Note: the PDK is modified. The flow below ran on IHP SG13G2 with a modified .lib file, in which the cells' delays, pin capacitances and power were randomly rescaled. The results are therefore not those of the original IHP SG13G2. The other PDK files (.lef, .gds, wire RC) are unchanged.

`config.mk`:
```
export PLATFORM = ihp-sg13g2
export DESIGN_NAME = div_req_issue
export DESIGN_NICKNAME = d
export VERILOG_FILES = /design/src/rtl/div_req_issue.sv
export SDC_FILE = /design/constraint.sdc
export NUM_CORES = 1
export LEC_CHECK = 0
export BUFFER_PORTS_ARGS = -buffer_cell sg13g2_buf_2
export CORE_MARGIN = 20
export CORE_UTILIZATION = 50
export CTS_CLUSTER_SIZE = 6
export DETAILED_ROUTE_END_ITERATION = 8
export HOLD_SLACK_MARGIN = 0.15
export LIB_FILES = /design/modified/sg13g2_stdcell_typ_1p20V_25C.lib
export PLACE_DENSITY_LB_ADDON = 0.05
export RECOVER_POWER = 50
export SLEW_MARGIN = 20
export SYNTH_ARGS = -nofsm -noshare
export SYNTH_HDL_FRONTEND = slang
export SYNTH_SLANG_ARGS = --single-unit
```
`constraint.sdc`:
```
create_clock -name clk -period 0.9 [get_ports clk]
set_clock_uncertainty 0.05 [all_clocks]
set_input_delay 0.09 -clock clk [delete_from_list [all_inputs] [get_ports clk]]
set_output_delay 0.09 -clock clk [all_outputs]
set_load 0.02 [all_outputs]
```
`src/rtl/div_req_issue.sv`:
```
// Sequential front-end for the combinational 16/8 divider: queues requests,
// holds operands on the divider for SETTLE cycles, then presents the result.
module div_req_issue #(
   parameter int DEPTH  = 4,
   parameter int SETTLE = 2
) (
   input  logic                     clk,
   input  logic                     rst_n,
   input  logic                     in_valid,
   output logic                     in_ready,
   input  logic [15:0]              in_a,
   input  logic [7:0]               in_b,
   output logic [15:0]              div_a,
   output logic [7:0]               div_b,
   input  logic [15:0]              div_result,
   input  logic [15:0]              div_odd,
   output logic                     out_valid,
   input  logic                     out_ready,
   output logic [15:0]              out_result,
   output logic [15:0]              out_odd,
   output logic                     out_dbz,
   output logic [$clog2(DEPTH):0]   fifo_count
);

   localparam int AW    = $clog2(DEPTH);
   localparam int CNT_W = AW + 1;
   localparam int CW    = (SETTLE > 1) ? $clog2(SETTLE) : 1;
   localparam logic [CW-1:0]    LAST = CW'(SETTLE - 1);
   localparam logic [CNT_W-1:0] FULL = CNT_W'(DEPTH);

   typedef enum logic [1:0] {IDLE, ISSUE, HOLD} state_t;

   state_t        state_q, state_d;
   logic [15:0]   mem_a [DEPTH];
   logic [7:0]    mem_b [DEPTH];
   logic [AW-1:0] wr_ptr, rd_ptr;
   logic [CW-1:0] cnt;
   logic          push, pop, head_dbz, settled;
   logic [15:0]   head_a;
   logic [7:0]    head_b;

   assign in_ready = (fifo_count < FULL);
   assign push     = in_valid && in_ready;
   assign pop      = (state_q == IDLE) && (fifo_count != '0);
   assign head_a   = mem_a[rd_ptr];
   assign head_b   = mem_b[rd_ptr];
   assign head_dbz = (head_b == 8'd0);
   assign settled  = (state_q == ISSUE) && (cnt == LAST);

   // Storage needs no reset; occupancy is tracked by the pointers and count.
   always_ff @(posedge clk) begin
      if (push) begin
         mem_a[wr_ptr] <= in_a;
         mem_b[wr_ptr] <= in_b;
      end
   end

   always_ff @(posedge clk or negedge rst_n) begin
      if (!rst_n) begin
         wr_ptr     <= '0;
         rd_ptr     <= '0;
         fifo_count <= '0;
      end else begin
         if (push) wr_ptr <= wr_ptr + AW'(1);
         if (pop)  rd_ptr <= rd_ptr + AW'(1);
         case ({push, pop})
            2'b10:   fifo_count <= fifo_count + CNT_W'(1);
            2'b01:   fifo_count <= fifo_count - CNT_W'(1);
            default: fifo_count <= fifo_count;
         endcase
      end
   end

   always_comb begin
      state_d = state_q;
      case (state_q)
         IDLE:    if (pop) state_d = head_dbz ? HOLD : ISSUE;
         ISSUE:   if (cnt == LAST) state_d = HOLD;
         HOLD:    if (out_ready) state_d = IDLE;
         default: state_d = IDLE;
      endcase
   end

   always_ff @(posedge clk or negedge rst_n) begin
      if (!rst_n) state_q <= IDLE;
      else        state_q <= state_d;
   end

   // Divide-by-zero bypasses the divider and loads the result directly.
   always_ff @(posedge clk or negedge rst_n) begin
      if (!rst_n) begin
         div_a      <= '0;
         div_b      <= '0;
         cnt        <= '0;
         out_valid  <= 1'b0;
         out_result <= '0;
         out_odd    <= '0;
         out_dbz    <= 1'b0;
      end else begin
         out_valid <= (state_d == HOLD);
         if (pop && !head_dbz) begin
            div_a <= head_a;
            div_b <= head_b;
            cnt   <= '0;
         end else if (state_q == ISSUE) begin
            cnt <= cnt + CW'(1);
         end
         if (pop && head_dbz) begin
            out_result <= 16'hFFFF;
            out_odd    <= head_a;
            out_dbz    <= 1'b1;
         end else if (settled) begin
            out_result <= div_result;
            out_odd    <= div_odd;
            out_dbz    <= 1'b0;
         end
      end
   end

endmodule

```
`ihp-sg13g2_excerpts/config.mk`:
```
# Excerpt of ihp-sg13g2/config.mk
# A value set with ?= is a default, which the design's own settings replace.
export DONT_USE_CELLS += \
sg13g2_lgcp_1 \
sg13g2_sighold \
sg13g2_slgcp_1 \
sg13g2_dfrbp_2
export IO_PLACER_V ?= Metal2
export IO_PLACER_H ?= Metal3
export MIN_ROUTING_LAYER    ?= Metal2
export MAX_ROUTING_LAYER    ?= Metal5
```
`ihp-sg13g2_excerpts/tech.lef`:
```
# Excerpt of ihp-sg13g2/lef/sg13g2_tech.lef
LAYER Metal1
  TYPE ROUTING ;
  DIRECTION HORIZONTAL ;
  PITCH 0.42 ;
  WIDTH 0.16 ;
END Metal1
LAYER Metal2
  TYPE ROUTING ;
  DIRECTION VERTICAL ;
  PITCH 0.48 ;
  WIDTH 0.20 ;
END Metal2
LAYER Metal3
  TYPE ROUTING ;
  DIRECTION HORIZONTAL ;
  PITCH 0.42 ;
  WIDTH 0.20 ;
END Metal3
LAYER Metal4
  TYPE ROUTING ;
  DIRECTION VERTICAL ;
  PITCH 0.48 ;
  WIDTH 0.20 ;
END Metal4
LAYER Metal5
  TYPE ROUTING ;
  DIRECTION HORIZONTAL ;
  PITCH 0.42 ;
  WIDTH 0.20 ;
END Metal5
# Excerpt of ihp-sg13g2/lef/sg13g2_stdcell.lef
SITE CoreSite
  CLASS CORE ;
  SIZE 0.48 BY 3.78 ;
END CoreSite
```
`ihp-sg13g2_excerpts/setRC.tcl`:
```
# Excerpt of ihp-sg13g2/setRC.tcl
# kohm/um and pF/um, for estimates until the routed wires are extracted.
set_layer_rc -layer Metal2 -resistance 2.53519E-03 -capacitance 1.69121E-04
set_layer_rc -layer Metal3 -resistance 1.54329E-03 -capacitance 1.82832E-04
set_layer_rc -layer Metal4 -resistance 6.31424E-04 -capacitance 1.66454E-04
set_layer_rc -layer Metal5 -resistance 6.84051E-04 -capacitance 8.57431E-05
set_wire_rc -signal -resistance 2.07259E-03 -capacitance 1.73072E-04
set_wire_rc -clock -resistance 2.48603E-03 -capacitance 1.44812E-04
```
`ihp-sg13g2_excerpts/modified/cells.lib`:
```
/* modified .lib (not the original values) */
/* An excerpt, not the whole library; the values are the modified ones that the flow read. Cells:
   for some kinds of gate, the type with the most total area after synthesis (run 1). Some cells of
   the worst setup path after layout (run 1) are included. Some of that path's arcs have their delay
   table, with only the index points near the path's slews and loads. Where several tables fit an
   arc's edges, the slowest sets its delay; tables that set no delay on this path are left out. The
   other tables are samples, cut to their first index points. Other cells, attributes and tables are
   omitted. */
/* /design/modified/sg13g2_stdcell_typ_1p20V_25C.lib (modified) */
library (sg13g2_stdcell_typ_1p20V_25C) {
  delay_model : table_lookup;
  capacitive_load_unit (1,pf);
  leakage_power_unit : "1pW";
  time_unit : "1ns";
  voltage_unit : "1V";
  nom_voltage : 1.2;
  power_lut_template (POWER_7x7ds1) {
    variable_1 : input_transition_time;
    variable_2 : total_output_net_capacitance;
  }
  lu_table_template (TIMING_DELAY_7x7ds1) {
    variable_1 : input_net_transition;
    variable_2 : total_output_net_capacitance;
  }
  power_lut_template (passive_POWER_7x1ds1) {
    variable_1 : input_transition_time;
  }
  cell (sg13g2_a21oi_1) {
    area : 9.072;
    cell_leakage_power : 70.9757;
    pin (Y) {
      direction : "output";
      function : "!((A1*A2)+B1)";
      max_capacitance : 0.3;
      timing () {
        related_pin : "A1";
        timing_sense : negative_unate;
        timing_type : combinational;
        cell_rise (TIMING_DELAY_7x7ds1) {
          index_1 ("0.0186, 0.0966, 0.174");
          index_2 ("0.001, 0.0234, 0.039");
          values ( \
            "0.0272079, 0.103648, 0.155867", \
            "0.0421357, 0.122474, 0.174939", \
            "0.0503072, 0.138302, 0.191435" \
          );
        }
      }
    }
    pin (A1) {
      direction : "input";
      capacitance : 0.0022303;
    }
    pin (A2) {
      direction : "input";
      capacitance : 0.00225662;
    }
    pin (B1) {
      direction : "input";
      capacitance : 0.00212993;
    }
  }
  cell (sg13g2_and3_1) {
    area : 12.7008;
    cell_leakage_power : 79.1975;
    pin (X) {
      direction : "output";
      function : "(A*B*C)";
      max_capacitance : 0.3;
      timing () {
        related_pin : "A";
        timing_sense : positive_unate;
        timing_type : combinational;
        cell_rise (TIMING_DELAY_7x7ds1) {
          index_1 ("0.0186, 0.0966, 0.174");
          index_2 ("0.001, 0.0234");
          values ( \
            "0.0755163, 0.139027", \
            "0.102228, 0.166167", \
            "0.121673, 0.186902" \
          );
        }
      }
    }
    pin (A) {
      direction : "input";
      capacitance : 0.00220608;
    }
    pin (B) {
      direction : "input";
      capacitance : 0.00218754;
    }
    pin (C) {
      direction : "input";
      capacitance : 0.00219456;
    }
  }
  cell (sg13g2_buf_2) {
    area : 9.072;
    pin (X) {
      direction : "output";
      function : "A";
      max_capacitance : 0.6;
      timing () {
        related_pin : "A";
        timing_sense : positive_unate;
        timing_type : combinational;
        cell_rise (TIMING_DELAY_7x7ds1) {
          index_1 ("0.0186, 0.0966");
          index_2 ("0.001, 0.0468, 0.078");
          values ( \
            "0.0319589, 0.0719351, 0.0968812", \
            "0.0532998, 0.0938921, 0.118811" \
          );
        }
      }
    }
    pin (A) {
      direction : "input";
      capacitance : 0.00209541;
    }
  }
  cell (sg13g2_buf_4) {
    area : 14.5152;
    cell_leakage_power : 269.883;
    pin (X) {
      direction : "output";
      function : "A";
      max_capacitance : 1.2;
      timing () {
        related_pin : "A";
        timing_sense : positive_unate;
        timing_type : combinational;
        cell_fall (TIMING_DELAY_7x7ds1) {
          index_1 ("0.0186, 0.0966");
          index_2 ("0.001, 0.0936");
          values ( \
            "0.0355934, 0.0721882", \
            "0.0569117, 0.0940813" \
          );
        }
      }
    }
    pin (A) {
      direction : "input";
      capacitance : 0.00296172;
    }
  }
  cell (sg13g2_buf_8) {
    area : 23.5872;
    pin (X) {
      direction : "output";
      function : "A";
      max_capacitance : 2.4;
      timing () {
        related_pin : "A";
        timing_sense : positive_unate;
        timing_type : combinational;
        cell_fall (TIMING_DELAY_7x7ds1) {
          index_1 ("0.0186, 0.0966");
          index_2 ("0.001, 0.1872");
          values ( \
            "0.0359333, 0.0732929", \
            "0.0571129, 0.0951621" \
          );
        }
      }
    }
    pin (A) {
      direction : "input";
      capacitance : 0.00685262;
    }
  }
  cell (sg13g2_dfrbpq_1) {
    area : 48.9888;
    cell_leakage_power : 342.046;
    pin (Q) {
      direction : "output";
      function : "IQ";
      max_capacitance : 0.3;
    }
    pin (CLK) {
      direction : "input";
      capacitance : 0.00229883;
      internal_power () {
        rise_power (passive_POWER_7x1ds1) {
          index_1 ("0.0186, 0.0966, 0.174");
          values ( \
            "0.00916884, 0.00884821, 0.00887013" \
          );
        }
      }
    }
    pin (D) {
      direction : "input";
      capacitance : 0.00117828;
    }
    pin (RESET_B) {
      direction : "input";
      capacitance : 0.00422193;
    }
    ff (IQ,IQN) {
      clear : "RESET_B'";
      clocked_on : "CLK";
      next_state : "D";
    }
  }
  cell (sg13g2_dfrbpq_2) {
    area : 50.8032;
    pin (Q) {
      direction : "output";
      function : "IQ";
      max_capacitance : 0.6;
      timing () {
        related_pin : "CLK";
        timing_sense : non_unate;
        timing_type : rising_edge;
        cell_rise (TIMING_DELAY_7x7ds1) {
          index_1 ("0.0186, 0.0966, 0.174");
          index_2 ("0.001, 0.0468, 0.078");
          values ( \
            "0.144032, 0.205751, 0.243211", \
            "0.176324, 0.238035, 0.275467", \
            "0.198415, 0.260112, 0.297509" \
          );
        }
      }
    }
    pin (CLK) {
      direction : "input";
      capacitance : 0.00230662;
    }
    pin (D) {
      direction : "input";
      capacitance : 0.00118132;
    }
    pin (RESET_B) {
      direction : "input";
      capacitance : 0.0042585;
    }
    ff (IQ,IQN) {
      clear : "RESET_B'";
      clocked_on : "CLK";
      next_state : "D";
    }
  }
  cell (sg13g2_inv_1) {
    area : 5.4432;
    cell_leakage_power : 59.853;
    pin (Y) {
      direction : "output";
      function : "!(A)";
      max_capacitance : 0.3;
      timing () {
        related_pin : "A";
        timing_sense : negative_unate;
        timing_type : combinational;
        cell_rise (TIMING_DELAY_7x7ds1) {
          index_1 ("0.0186, 0.0966, 0.174");
          index_2 ("0.001, 0.0234, 0.039");
          values ( \
            "0.0125445, 0.0517871, 0.0781636", \
            "0.0242984, 0.0777012, 0.105129", \
            "0.0301702, 0.0982283, 0.128855" \
          );
        }
      }
    }
    pin (A) {
      direction : "input";
      capacitance : 0.00237998;
    }
  }
  cell (sg13g2_mux2_1) {
    area : 18.144;
    cell_leakage_power : 160.12;
    pin (X) {
      direction : "output";
      function : "(!S*A0)+(S*A1)";
      max_capacitance : 0.3;
      internal_power () {
        related_pin : "S";
        rise_power (POWER_7x7ds1) {
          index_1 ("0.0186, 0.0966");
          index_2 ("0.001, 0.0234");
          values ( \
            "0.00807833, 0.00841706", \
            "0.00799703, 0.00831859" \
          );
        }
      }
    }
    pin (A0) {
      direction : "input";
      capacitance : 0.00241908;
    }
    pin (A1) {
      direction : "input";
      capacitance : 0.00250961;
    }
    pin (S) {
      direction : "input";
      capacitance : 0.00439377;
    }
  }
  cell (sg13g2_mux4_1) {
    area : 38.1024;
    pin (X) {
      direction : "output";
      function : "(A0*(!S0*!S1))+(A1*(S0*!S1))+(A2*(!S0*S1))+(A3*(S0*S1))";
      max_capacitance : 0.3;
      timing () {
        related_pin : "S0";
        timing_sense : negative_unate;
        timing_type : combinational;
        when : "(A2 * !A3 * S1)";
        cell_fall (TIMING_DELAY_7x7ds1) {
          index_1 ("0.0186, 0.0966, 0.174");
          index_2 ("0.001, 0.0234");
          values ( \
            "0.114953, 0.16271", \
            "0.138313, 0.185986", \
            "0.153214, 0.200836" \
          );
        }
      }
    }
    pin (A0) {
      direction : "input";
      capacitance : 0.00242069;
    }
    pin (A1) {
      direction : "input";
      capacitance : 0.00240097;
    }
    pin (A2) {
      direction : "input";
      capacitance : 0.00241951;
    }
    pin (A3) {
      direction : "input";
      capacitance : 0.00247324;
    }
    pin (S0) {
      direction : "input";
      capacitance : 0.00717644;
    }
    pin (S1) {
      direction : "input";
      capacitance : 0.0043657;
    }
  }
  cell (sg13g2_nand2_1) {
    area : 7.2576;
    cell_leakage_power : 50.3723;
    pin (Y) {
      direction : "output";
      function : "!(A*B)";
      max_capacitance : 0.3;
      internal_power () {
        related_pin : "B";
        rise_power (POWER_7x7ds1) {
          index_1 ("0.0186, 0.0966, 0.174");
          index_2 ("0.001, 0.0234");
          values ( \
            "0.00214833, 0.00231082", \
            "0.00198032, 0.00216089", \
            "0.00210844, 0.00209298" \
          );
        }
      }
    }
    pin (A) {
      direction : "input";
      capacitance : 0.00225103;
    }
    pin (B) {
      direction : "input";
      capacitance : 0.00232293;
    }
  }
  cell (sg13g2_nand3_1) {
    area : 9.072;
    pin (Y) {
      direction : "output";
      function : "!(A*B*C)";
      max_capacitance : 0.3;
      timing () {
        related_pin : "C";
        timing_sense : negative_unate;
        timing_type : combinational;
        cell_fall (TIMING_DELAY_7x7ds1) {
          index_1 ("0.0186, 0.0966");
          index_2 ("0.001, 0.0234");
          values ( \
            "0.0451494, 0.152085", \
            "0.0654854, 0.176773" \
          );
        }
      }
    }
    pin (A) {
      direction : "input";
      capacitance : 0.00224622;
    }
    pin (B) {
      direction : "input";
      capacitance : 0.0023474;
    }
    pin (C) {
      direction : "input";
      capacitance : 0.00232375;
    }
  }
  cell (sg13g2_nor4_2) {
    area : 21.7728;
    cell_leakage_power : 189.558;
    pin (Y) {
      direction : "output";
      function : "!(A+B+C+D)";
      max_capacitance : 0.6;
      timing () {
        related_pin : "B";
        timing_sense : negative_unate;
        timing_type : combinational;
        cell_rise (TIMING_DELAY_7x7ds1) {
          index_1 ("0.0186, 0.0966");
          index_2 ("0.001, 0.0468");
          values ( \
            "0.0670333, 0.240162", \
            "0.0830164, 0.256982" \
          );
        }
      }
    }
    pin (A) {
      direction : "input";
      capacitance : 0.00558611;
    }
    pin (B) {
      direction : "input";
      capacitance : 0.00554565;
    }
    pin (C) {
      direction : "input";
      capacitance : 0.0055019;
    }
    pin (D) {
      direction : "input";
      capacitance : 0.00536795;
    }
  }
  cell (sg13g2_o21ai_1) {
    area : 9.072;
    cell_leakage_power : 130.439;
    pin (Y) {
      direction : "output";
      function : "!((A1+A2)*B1)";
      max_capacitance : 0.3;
      timing () {
        related_pin : "A1";
        timing_sense : negative_unate;
        timing_type : combinational;
        cell_rise (TIMING_DELAY_7x7ds1) {
          index_1 ("0.0186, 0.0966");
          index_2 ("0.001, 0.0234");
          values ( \
            "0.0487943, 0.163248", \
            "0.0696043, 0.186903" \
          );
        }
      }
    }
    pin (A1) {
      direction : "input";
      capacitance : 0.00222522;
    }
    pin (A2) {
      direction : "input";
      capacitance : 0.0022048;
    }
    pin (B1) {
      direction : "input";
      capacitance : 0.00211836;
    }
  }
  cell (sg13g2_or2_1) {
    area : 9.072;
    cell_leakage_power : 63.1923;
    pin (X) {
      direction : "output";
      function : "(A+B)";
      max_capacitance : 0.3;
      timing () {
        related_pin : "A";
        timing_sense : positive_unate;
        timing_type : combinational;
        cell_rise (TIMING_DELAY_7x7ds1) {
          index_1 ("0.0186, 0.0966, 0.174");
          index_2 ("0.001, 0.0234");
          values ( \
            "0.0462207, 0.10032", \
            "0.0766949, 0.131223", \
            "0.0963475, 0.151588" \
          );
        }
      }
    }
    pin (A) {
      direction : "input";
      capacitance : 0.00244406;
    }
    pin (B) {
      direction : "input";
      capacitance : 0.00227415;
    }
  }
  cell (sg13g2_tiehi) {
    area : 7.2576;
    cell_leakage_power : 29.6137;
    pin (L_HI) {
      direction : "output";
      function : "1";
    }
  }
  cell (sg13g2_xnor2_1) {
    area : 14.5152;
    cell_leakage_power : 155.814;
    pin (Y) {
      direction : "output";
      function : "!(A^B)";
      max_capacitance : 0.3;
      timing () {
        related_pin : "A";
        timing_sense : non_unate;
        timing_type : combinational;
        cell_rise (TIMING_DELAY_7x7ds1) {
          index_1 ("0.0186, 0.0966");
          index_2 ("0.001, 0.0234");
          values ( \
            "0.0473246, 0.162181", \
            "0.0712859, 0.190167" \
          );
        }
      }
    }
    pin (A) {
      direction : "input";
      capacitance : 0.00416012;
    }
    pin (B) {
      direction : "input";
      capacitance : 0.00376535;
    }
  }
}
```
The following results are with the modified .lib, not the original.
# Word-level counts from Yosys, hierarchy flattened
# Memories as Yosys holds them, arrays and structs flattened.
# Index checks and enable logic that the tools add are counted.
dict set report classes {
  addsub 5
  magnitude_cmp 1
  n_eq_ne 5
  n_mux 16
  reduce_logical 12
}
# op n
set op_table {}
lappend op_table {{$mux W16} 4}
lappend op_table {{$logic_not A8 Y1} 1}
lappend op_table {{$mux W2} 4}
lappend op_table {{$eq A2 B2 Y1 const B} 3}
lappend op_table {{$mux W1} 6}
lappend op_table {{$pmux W2 S3} 1}
lappend op_table {{$pmux W3 S2} 1}
lappend op_table {{$reduce_bool A2 Y1} 3}
lappend op_table {{$logic_and A1 B1 Y1} 5}
lappend op_table {{$add A2 B1 Y2 const B} 2}
lappend op_table {{$eq A2 B1 Y1 const B} 2}
lappend op_table {{$add A3 B1 Y3 const B} 1}
lappend op_table {{$lt A3 B3 Y1 const B} 1}
lappend op_table {{$reduce_bool A3 Y1} 1}
lappend op_table {{$sub A3 B1 Y3 const B} 1}
lappend op_table {{$logic_not A2 Y1} 1}
lappend op_table {{$add A1 B1 Y1 const B} 1}
lappend op_table {{$logic_not A1 Y1} 1}
dict set report word_totals {
  ff_bits 68
  ram_bits 96
  out_inout_bits 62
  n_memories 2
}
# name words word_bits read_ports rd_clocked_by_memory_dff wr line_no
set mem_list {}
lappend mem_list {mem_a 4 16 1 0 1 34} ;# logic [15:0] mem_a [DEPTH];
lappend mem_list {mem_b 4 8 1 0 1 35} ;# logic [7:0] mem_b [DEPTH];

# Longest topological paths before layout
# Gate-level depths: netlist (run 1).
# An unclocked memory read counts as a cell.
dict set report logic_depth {
  depth_word 6
  mapped_depth 8
  mapped_depth_nobuf 4
}

# Worst setup path before layout (run 1)
# Ideal clock, no wire load.
dict set report synth_path {
  path_kind {register to register}
  from {reg, netlist name out_valid}
  to {reg div_a[10]}
  setup_time_ps 101
  arrival_time_ps 656
  path_slack_ps 94
  stages_incl_launch_ff 8
  n_path_buf 3
  period_less_slack_ps 806
  path_cell_list {dfrbpq_1 > or2_1 > buf_1 > or2_1 > a21oi_1 > buf_4 > buf_4 > mux2_1}
}
# element line_no
set synth_lines {}
lappend synth_lines {{end signal, assigned} 92} ;# div_a <= '0;
lappend synth_lines {{end signal, assigned} 102} ;# div_a <= head_a;
lappend synth_lines {{end, declared} 13} ;# output logic [15:0] div_a,

# Final worst setup path (run 1)
dict set report layout_path {
  from {reg rd_ptr[0]}
  to {reg out_result[1]}
}
dict set report layout_between {
  elab_chain_len 4
  elab_cells_between_ends 5
  classes_between {mux: 1; reduce/logical: 3; memory: 1}
}
# element line_no
set layout_rtl {}
lappend layout_rtl {{start, declared} 36} ;# logic [AW-1:0] wr_ptr, rd_ptr;
lappend layout_rtl {{start signal, assigned} 65} ;# if (pop) rd_ptr <= rd_ptr + AW'(1);
lappend layout_rtl {{$mem_v2 Z4 W8 *} -}
lappend layout_rtl {{$logic_not A8 Y1 *} 47} ;# assign head_dbz = (head_b == 8'd0);
lappend layout_rtl {{$logic_and A1 B1 Y1 *} 108} ;# if (pop && head_dbz) begin
lappend layout_rtl {{$mux W16 / $reduce_bool A2 Y1 (equally long branches)} -}
lappend layout_rtl {{end signal, assigned} 113} ;# out_result <= div_result;
lappend layout_rtl {{end, declared} 19} ;# output logic [15:0] out_result,
# Mark *: on every way between the ends. The rest lies on a longest branch, timed or not.
# A chain may end at the register's enable or synchronous reset.

# The excerpt's cells in the synthesized netlist (run 1)
# lib_cell n total_area_um2
set synth_cell_usage {}
lappend synth_cell_usage {dfrbpq_1 163 7985.2}
lappend synth_cell_usage {mux2_1 152 2757.9}
lappend synth_cell_usage {mux4_1 24 914.5}
lappend synth_cell_usage {nand2_1 38 275.8}
lappend synth_cell_usage {nand3_1 17 154.2}
lappend synth_cell_usage {buf_4 10 145.2}
lappend synth_cell_usage {xnor2_1 6 87.1}
lappend synth_cell_usage {buf_8 3 70.8}
lappend synth_cell_usage {buf_2 7 63.5}
lappend synth_cell_usage {nor4_2 2 43.5}
lappend synth_cell_usage {a21oi_1 4 36.3}
lappend synth_cell_usage {o21ai_1 3 27.2}
lappend synth_cell_usage {and3_1 2 25.4}
lappend synth_cell_usage {or2_1 2 18.1}
lappend synth_cell_usage {inv_1 3 16.3}
lappend synth_cell_usage {tiehi 1 7.3}
lappend synth_cell_usage {{other types (8)} 28 264.9}
lappend synth_cell_usage {total 465 12893.1}

# Worst setup path after layout (run 1), arc by arc
# Loads are pin plus wire capacitance. Wire resistance can move a delay away from a plain table lookup.
dict set report layout_launch {
  path_kind {register to register}
  launch_clk_at_ns 0.1782
}
# lib_cell arc edges input_wire_delay_ns input_slew_ns fanout load_cap_pF arc_delay_ns
set layout_path_arcs {}
lappend layout_path_arcs {dfrbpq_2 {CLK -> Q} {rise -> rise} 0.0000 0.0134 4 0.0294 0.1800}
lappend layout_path_arcs {buf_2 {A -> X} {rise -> rise} 0.0003 0.0608 2 0.0212 0.0611}
lappend layout_path_arcs {mux4_1 {S0 -> X} {rise -> fall} 0.0001 0.0307 2 0.0125 0.1430}
lappend layout_path_arcs {nor4_2 {B -> Y} {fall -> rise} 0.0001 0.0395 2 0.0095 0.1036}
lappend layout_path_arcs {nand3_1 {C -> Y} {rise -> fall} 0.0001 0.0878 1 0.0047 0.0815}
lappend layout_path_arcs {buf_4 {A -> X} {fall -> fall} 0.0001 0.0543 4 0.0422 0.0613}
lappend layout_path_arcs {buf_8 {A -> X} {fall -> fall} 0.0010 0.0265 7 0.0372 0.0451}
lappend layout_path_arcs {buf_8 {A -> X} {fall -> fall} 0.0008 0.0164 8 0.0327 0.0416}
lappend layout_path_arcs {nand3_1 {A -> Y} {fall -> rise} 0.0003 0.0153 1 0.0058 0.0300}
dict set report layout_capture {
  arrival_time_ns 0.9283
  required_ns 0.9246
  path_slack_ns -0.0037
}

The following results are with the modified .lib, not the original.
==> results.tsv, run 1 <==
metric	value	unit
status	finished with violations	
violations	fanout limit, setup timing	
synth_top_area_share	61.93	%
grt-ovfl-total	0	
slew_viol_final	0	
synthTopCellsByArea	dfrbpq_1, mux2_1, mux4_1, nand2_1, nand3_1	
max-vdd-ir-drop	11.52	mV
grt_pass1_vias	5181	
fin_cells	834	
synth_commonest_cells	dfrbpq_1, mux2_1, nand2_1	
syn_inst	465	
clock_latency	0.18	ns
drive_above_1_share	17.75	%
relSlewSlack	92.53	%
dp.final_hpwl	18040	um
path_delay_family	buffers and inverters	
die_h	200.6	um
p_int	23.18	mW
yosysMostFrequentCell	dfrbpq_1	
power.density	1717	nW/um2
startpoint_type	flop	
p_clk_share	26.9	%
whs	0.1821	ns
fp.dieW	200.6	um
dr.max_layer_used	Metal4	
rr_worst_depth	8	
yosysTopAreaCell	dfrbpq_1	
finalSetupTns	-0.003726	ns
fin_nets	893	
antenna_found_initial	0	
avgSynthCellArea	27.73	um2
drv_fanout	1	
cts_inserted_buffers	49	
cts.path.max_buffers	3	
swShare	22.43	%
rsz0062_at_grt	true	
cp_max_fo	8	
cts-root-buf	buf_8	
grt_pass1_wl	37040	um
start_util	51.89	%
io_pins	122	
placedCellCount	720	
synth_ff_type	dfrbpq_1	
hold_path_class	reg2reg	
cpMaxStageDelayCell	dfrbpq_2	
std_cell_rows	41	
hold_viol	0	
worst-path-stages	8	
tightest_slew	0.1873	ns
path_cells	buf_2, mux4_1, nor4_2, nand3_1, buf_4, buf_8, buf_8, nand3_1	
cp-end-kind	flop	
p_sw	6.703	mW
wire_per_inst	29.06	um
max_freq	1.107	GHz
post-place-ws	-0.04354	ns
synth-seq-cells	163	
seq_power_share	44.8	%
cts.sinks	163	
h-tree-depth	5	
cpPeakStageDelay	0.18	ns
cts_tree	built	
port_buffers	121	
vias	4586	
finalCriticalPeriod	0.9037	ns
clk_pin_slew_worst_paths	0.01	ns
yosys_warnings	1	
taps	0	
setup_slack	-0.003726	ns
drt_wl_total	24240	um
track_usage	8.196	%
period_share	100.4	%
post_synth_num_cell_types	24	
core-area	24850	um2
grt_max_degree	17	
critPathArrivalTime	0.93	ns
drt-initial-drc-count	178	
gp_congestion	0.4863	
num_antenna_cells	0	
yosysSeqAreaShare	61.93	%
first_pass_iters	4	
metal2_length	12550	um
drc_errors	0	
wl_metal3	11540	um
synthToLayoutAreaGrowth	34.94	%
cp.required	0.92	ns
viasPerCell	5.499	
leakage	365.6	nW
post-route-util	70.02	%
combPwrFrac	28.3	%
setup_viol	1	
wl_metal4	141	um
crit_type	reg2reg	
drv_cap	0	
crit_buf_inv	4	
antenna_left	0	
die_area	40230	um2
holdPathStages	1	
synthesis.area	12890	um2
==> kinds of logic after synthesis <==
group / after synthesis / synth area share [%]
mux: 176 / 28.48
buf+inv: 36 / 3.321
compound gates: 7 / 0.4925
other cells: 1 / 0.05629
xor+xnor: 7 / 0.7881
simple gates: 75 / 4.925
flops: 163 / 61.93
==> power groups by stage <==
stage	clock network, mW	logic (mW)	registers [mW]
finish	8.04	8.44	13.4
global placement	0	8.19	13.4
global route	8.42	9.16	13.7
CTS	8.10	8.66	13.4
detailed placement	0	8.30	13.4
floorplan	0	5.21	13.7
==> worst paths after layout <==
check / from / end / slack (ns)
max: rd_ptr[0] / out_result[1] / -0.004
min: mem_b[3][3] / mem_b[3][3] / 0.18
max reg2reg: rd_ptr[0] / out_result[1] / -0.004
min reg2reg: mem_b[3][3] / mem_b[3][3] / 0.18
max in group asynchronous: rst_n / div_b[6] / 0.26
min in group asynchronous: rst_n / out_odd[14] / 0.34
==> routing by layer <==
layer	vias to the layer above	global-route usage, %
Metal5	-	0
Metal1	2471	-
Metal2	2094	19.39
Metal3	21	13.95
Metal4	0	0
==> placed cells by master, fill, tap and decap left out, types with 5 or more instances in the layout <==
master	count
buf_1	102
buf_16	16
buf_2	84
buf_8	42
dfrbpq_1	162
dlygate4sd3_1	59
inv_1	6
mux2_1	152
mux4_1	24
nand2_1	38
nand3_1	17
nor2_1	5
tiehi	96
xnor2_1	6
==> cell type report <==
| class | count | area (um2) |
|---|---|---|
| clock inverter | 3 | 16.33 |
| tie | 96 | 696.7 |
| clock buffer | 49 | 1504 |
| timing repair buffer | 255 | 2693 |
| multi-input combinational | 265 | 4485 |
| fill | 1057 | 7448 |
| inverter | 3 | 16.33 |
| sequential | 163 | 7987 |
==> stage by stage <==
step           instance area (um2)  power, mW
2_1_floorplan                13580      18.95
3_3_place_gp                 14830      21.55
3_5_place_dp                 14830      21.74
5_1_grt                      17400      31.27
6_report                     17400      29.88
4_1_cts                      17370      30.19
==> state kept, by name (all words and copies together), names as in the netlist <==
name	flops
div_b	8
out_result	16
div_a	16
out_dbz	1
mem_a	64
mem_b	32
state_q	1
rd_ptr	2
wr_ptr	2
out_odd	16
fifo_count	3
cnt	1
out_valid	1
==> repair_timing <==
action | 4_1_cts | 5_1_grt
endpoints found under the setup margin | 53 | 65
gates resized for setup | 11 | 15
hold endpoints to repair | 171 | 0
pin swaps | 3 | 3
hold buffers | 59 | 0
setup buffers | 2 | 1
No activity file was read; power rests on OpenSTA's default activity.
==> run 2, diff against run 1 <==
==> constraint.sdc (replaced) <==
create_clock -name clk -period 0.8 [get_ports clk]
set_clock_uncertainty 0.05 [all_clocks]
set_input_delay 0.08 -clock clk [delete_from_list [all_inputs] [get_ports clk]]
set_output_delay 0.08 -clock clk [all_outputs]
set_load 0.02 [all_outputs]
The following results are with the modified .lib, not the original.
==> results.tsv, run 2 (synthesis gave the netlist of run 1 again) <==
metric	value	unit	change
cpPeakStageDelay	0.16	ns	-0.02 ns
cts.path.max_buffers	3		unchanged
start_util	51.89	%	unchanged
fp.dieW	200.6	um	unchanged
cp-end-kind	flop		
n_fill_cell	1067		+0.95%
period_share	109.0	%	+8.6 points
cpMaxStageDelayCell	dfrbpq_2		
tightest_slew	0.1919	ns	+0.004631 ns
setup_viol	60		+59
grt_max_degree	17		unchanged
final_common_cell	dfrbpq_1		
fin_cells	862		+3.4%
hold_path_class	reg2reg		
wire_per_inst	29.13	um	+0.26%
path_delay_family	multiplexers		
die_h	200.6	um	unchanged
io_pins	122		unchanged
core-area	24850	um2	unchanged
synthToLayoutAreaGrowth	37.36	%	
drt_wl_total	25110	um	+3.6%
antenna_found_initial	0		unchanged
p_total	34.21	mW	+15%
taps	0		unchanged
largest_reg_flops	64		unchanged
reg_top3	mem_a x64, mem_b x32		
status	finished with violations		
grt_pass1_vias	5402		+4.3%
h-tree-depth	5		unchanged
grt_pass1_wl	38460	um	+3.8%
drt-initial-drc-count	152		-15%
path_cells	buf_8, mux4_1, nor4_2, nand3_1, buf_4, buf_4, mux2_1		
largest-register	mem_a		
leakage	357.8	nW	-2.1%
vias	4752		+3.6%
startpoint_type	flop		
viasPerCell	5.513		+0.25%
violations	fanout limit, setup timing		
cts-root-buf	buf_8		
hold_viol	0		unchanged
drv_fanout	1		unchanged
grt-ovfl-total	0		unchanged
track_usage	8.491	%	+0.30 points
power.density	1932	nW/um2	+12%
drive_above_1_share	18.10	%	+0.35 points
die_area	40230	um2	unchanged
layout_common_cells	dfrbpq_1, mux2_1, buf_1, tiehi, buf_2		
first_pass_iters	4		unchanged
relSlewSlack	92.35	%	-0.18 points
dp.final_hpwl	18520	um	+2.6%
post-route-util	71.28	%	+1.3 points
rsz0062_at_grt	true		
critPathArrivalTime	0.90	ns	-0.03 ns
crit_type	reg2reg		
port_buffers	121		unchanged
crit_buf_inv	3		-1
cts_inserted_buffers	49		unchanged
cts_tree	built		
finalCriticalPeriod	0.8719	ns	-0.03184 ns
std_cell_rows	41		unchanged
gp_congestion	0.4823		-0.82%
cts.sinks	163		unchanged
drv_cap	0		unchanged
drc_errors	0		unchanged
max_freq	1.147	GHz	+3.7%
placedCellCount	738		+2.5%
fin_nets	920		+3.0%
register_area	7989	um2	about the same
clock_latency	0.18	ns	about the same
cp.required	0.83	ns	-0.09 ns
cp_common_cell	buf_4		
slew_viol_final	0		unchanged
setup_slack	-0.07189	ns	-0.06816 ns
multi_input_area	4507	um2	+0.49%
antenna_left	0		unchanged
clk_pin_slew_worst_paths	0.01	ns	about the same
num_antenna_cells	0		unchanged
max-vdd-ir-drop	27.79	mV	+140%
cp_max_fo	7		-1
finalSetupTns	-3.471	ns	-3.467 ns
run 2: changes by cell type in the layout (fill, tap and decap cells not counted), sizes merged:
| cell | change |
|---|---|
| buf | +28 |
run 2: cell type report:
type / count / area share [%]
Clock buffer: 50 / 8.534
Inverter: 3 / 0.09220
Multi-Input combinational cell: 265 / 25.45
Timing Repair Buffer: 282 / 16.79
Clock inverter: 3 / 0.09220
Tie cell: 96 / 3.934
Sequential cell: 163 / 45.11
run 2: where the power goes:
part	total, mW	internal [mW]	switching, mW
Clock	9.07	6.76	2.30
Sequential	15.0	13.8	1.24
Combinational	10.1	5.88	4.22
Total	34.2	26.5	7.76
run 2: final timing paths:
| kind | end | startpoint | cells after the start | slack (ns) |
|---|---|---|---|---|
| hold reg to reg | div_b[6] | div_b[6] | 1 | 0.18 |
| hold / removal | div_b[6] | div_b[6] | 1 | 0.18 |
| max in group asynchronous | out_result[6] | rst_n | 4 | 0.22 |
| setup / recovery | out_odd[10] | rd_ptr[0] | 7 | -0.07 |
| setup reg to reg | out_odd[10] | rd_ptr[0] | 7 | -0.07 |
| min in group asynchronous | div_a[10] | rst_n | 2 | 0.22 |
run 2: metal layers:
layer	part of all wire (%)	GRT usage (%)	wire length [um]
Metal5	0	0	0
Metal2	53	20.40	13400
Metal4	0.51	0	129
Metal3	46	14.21	11590
run 2: per-stage QoR:
step           hold WS, ns  setup WS [ns]  instance area (um2)
4_1_cts             0.1674       -0.07652                17670
5_1_grt             0.1737        -0.1336                17710
2_1_floorplan       0.1134       0.002320                13580
3_3_place_gp        0.1595        -0.1318                14970
6_report            0.1816       -0.07189                17710
3_5_place_dp        0.1598        -0.1432                14970
run 2: what timing repair did:
action / CTS / global route
endpoints found under the setup margin: 68 / 141
setup buffers: 6 / 7
hold endpoints to repair: 158 / 0
gates resized for setup: 29 / 15
hold buffers: 59 / 0
pin swaps: 2 / 4
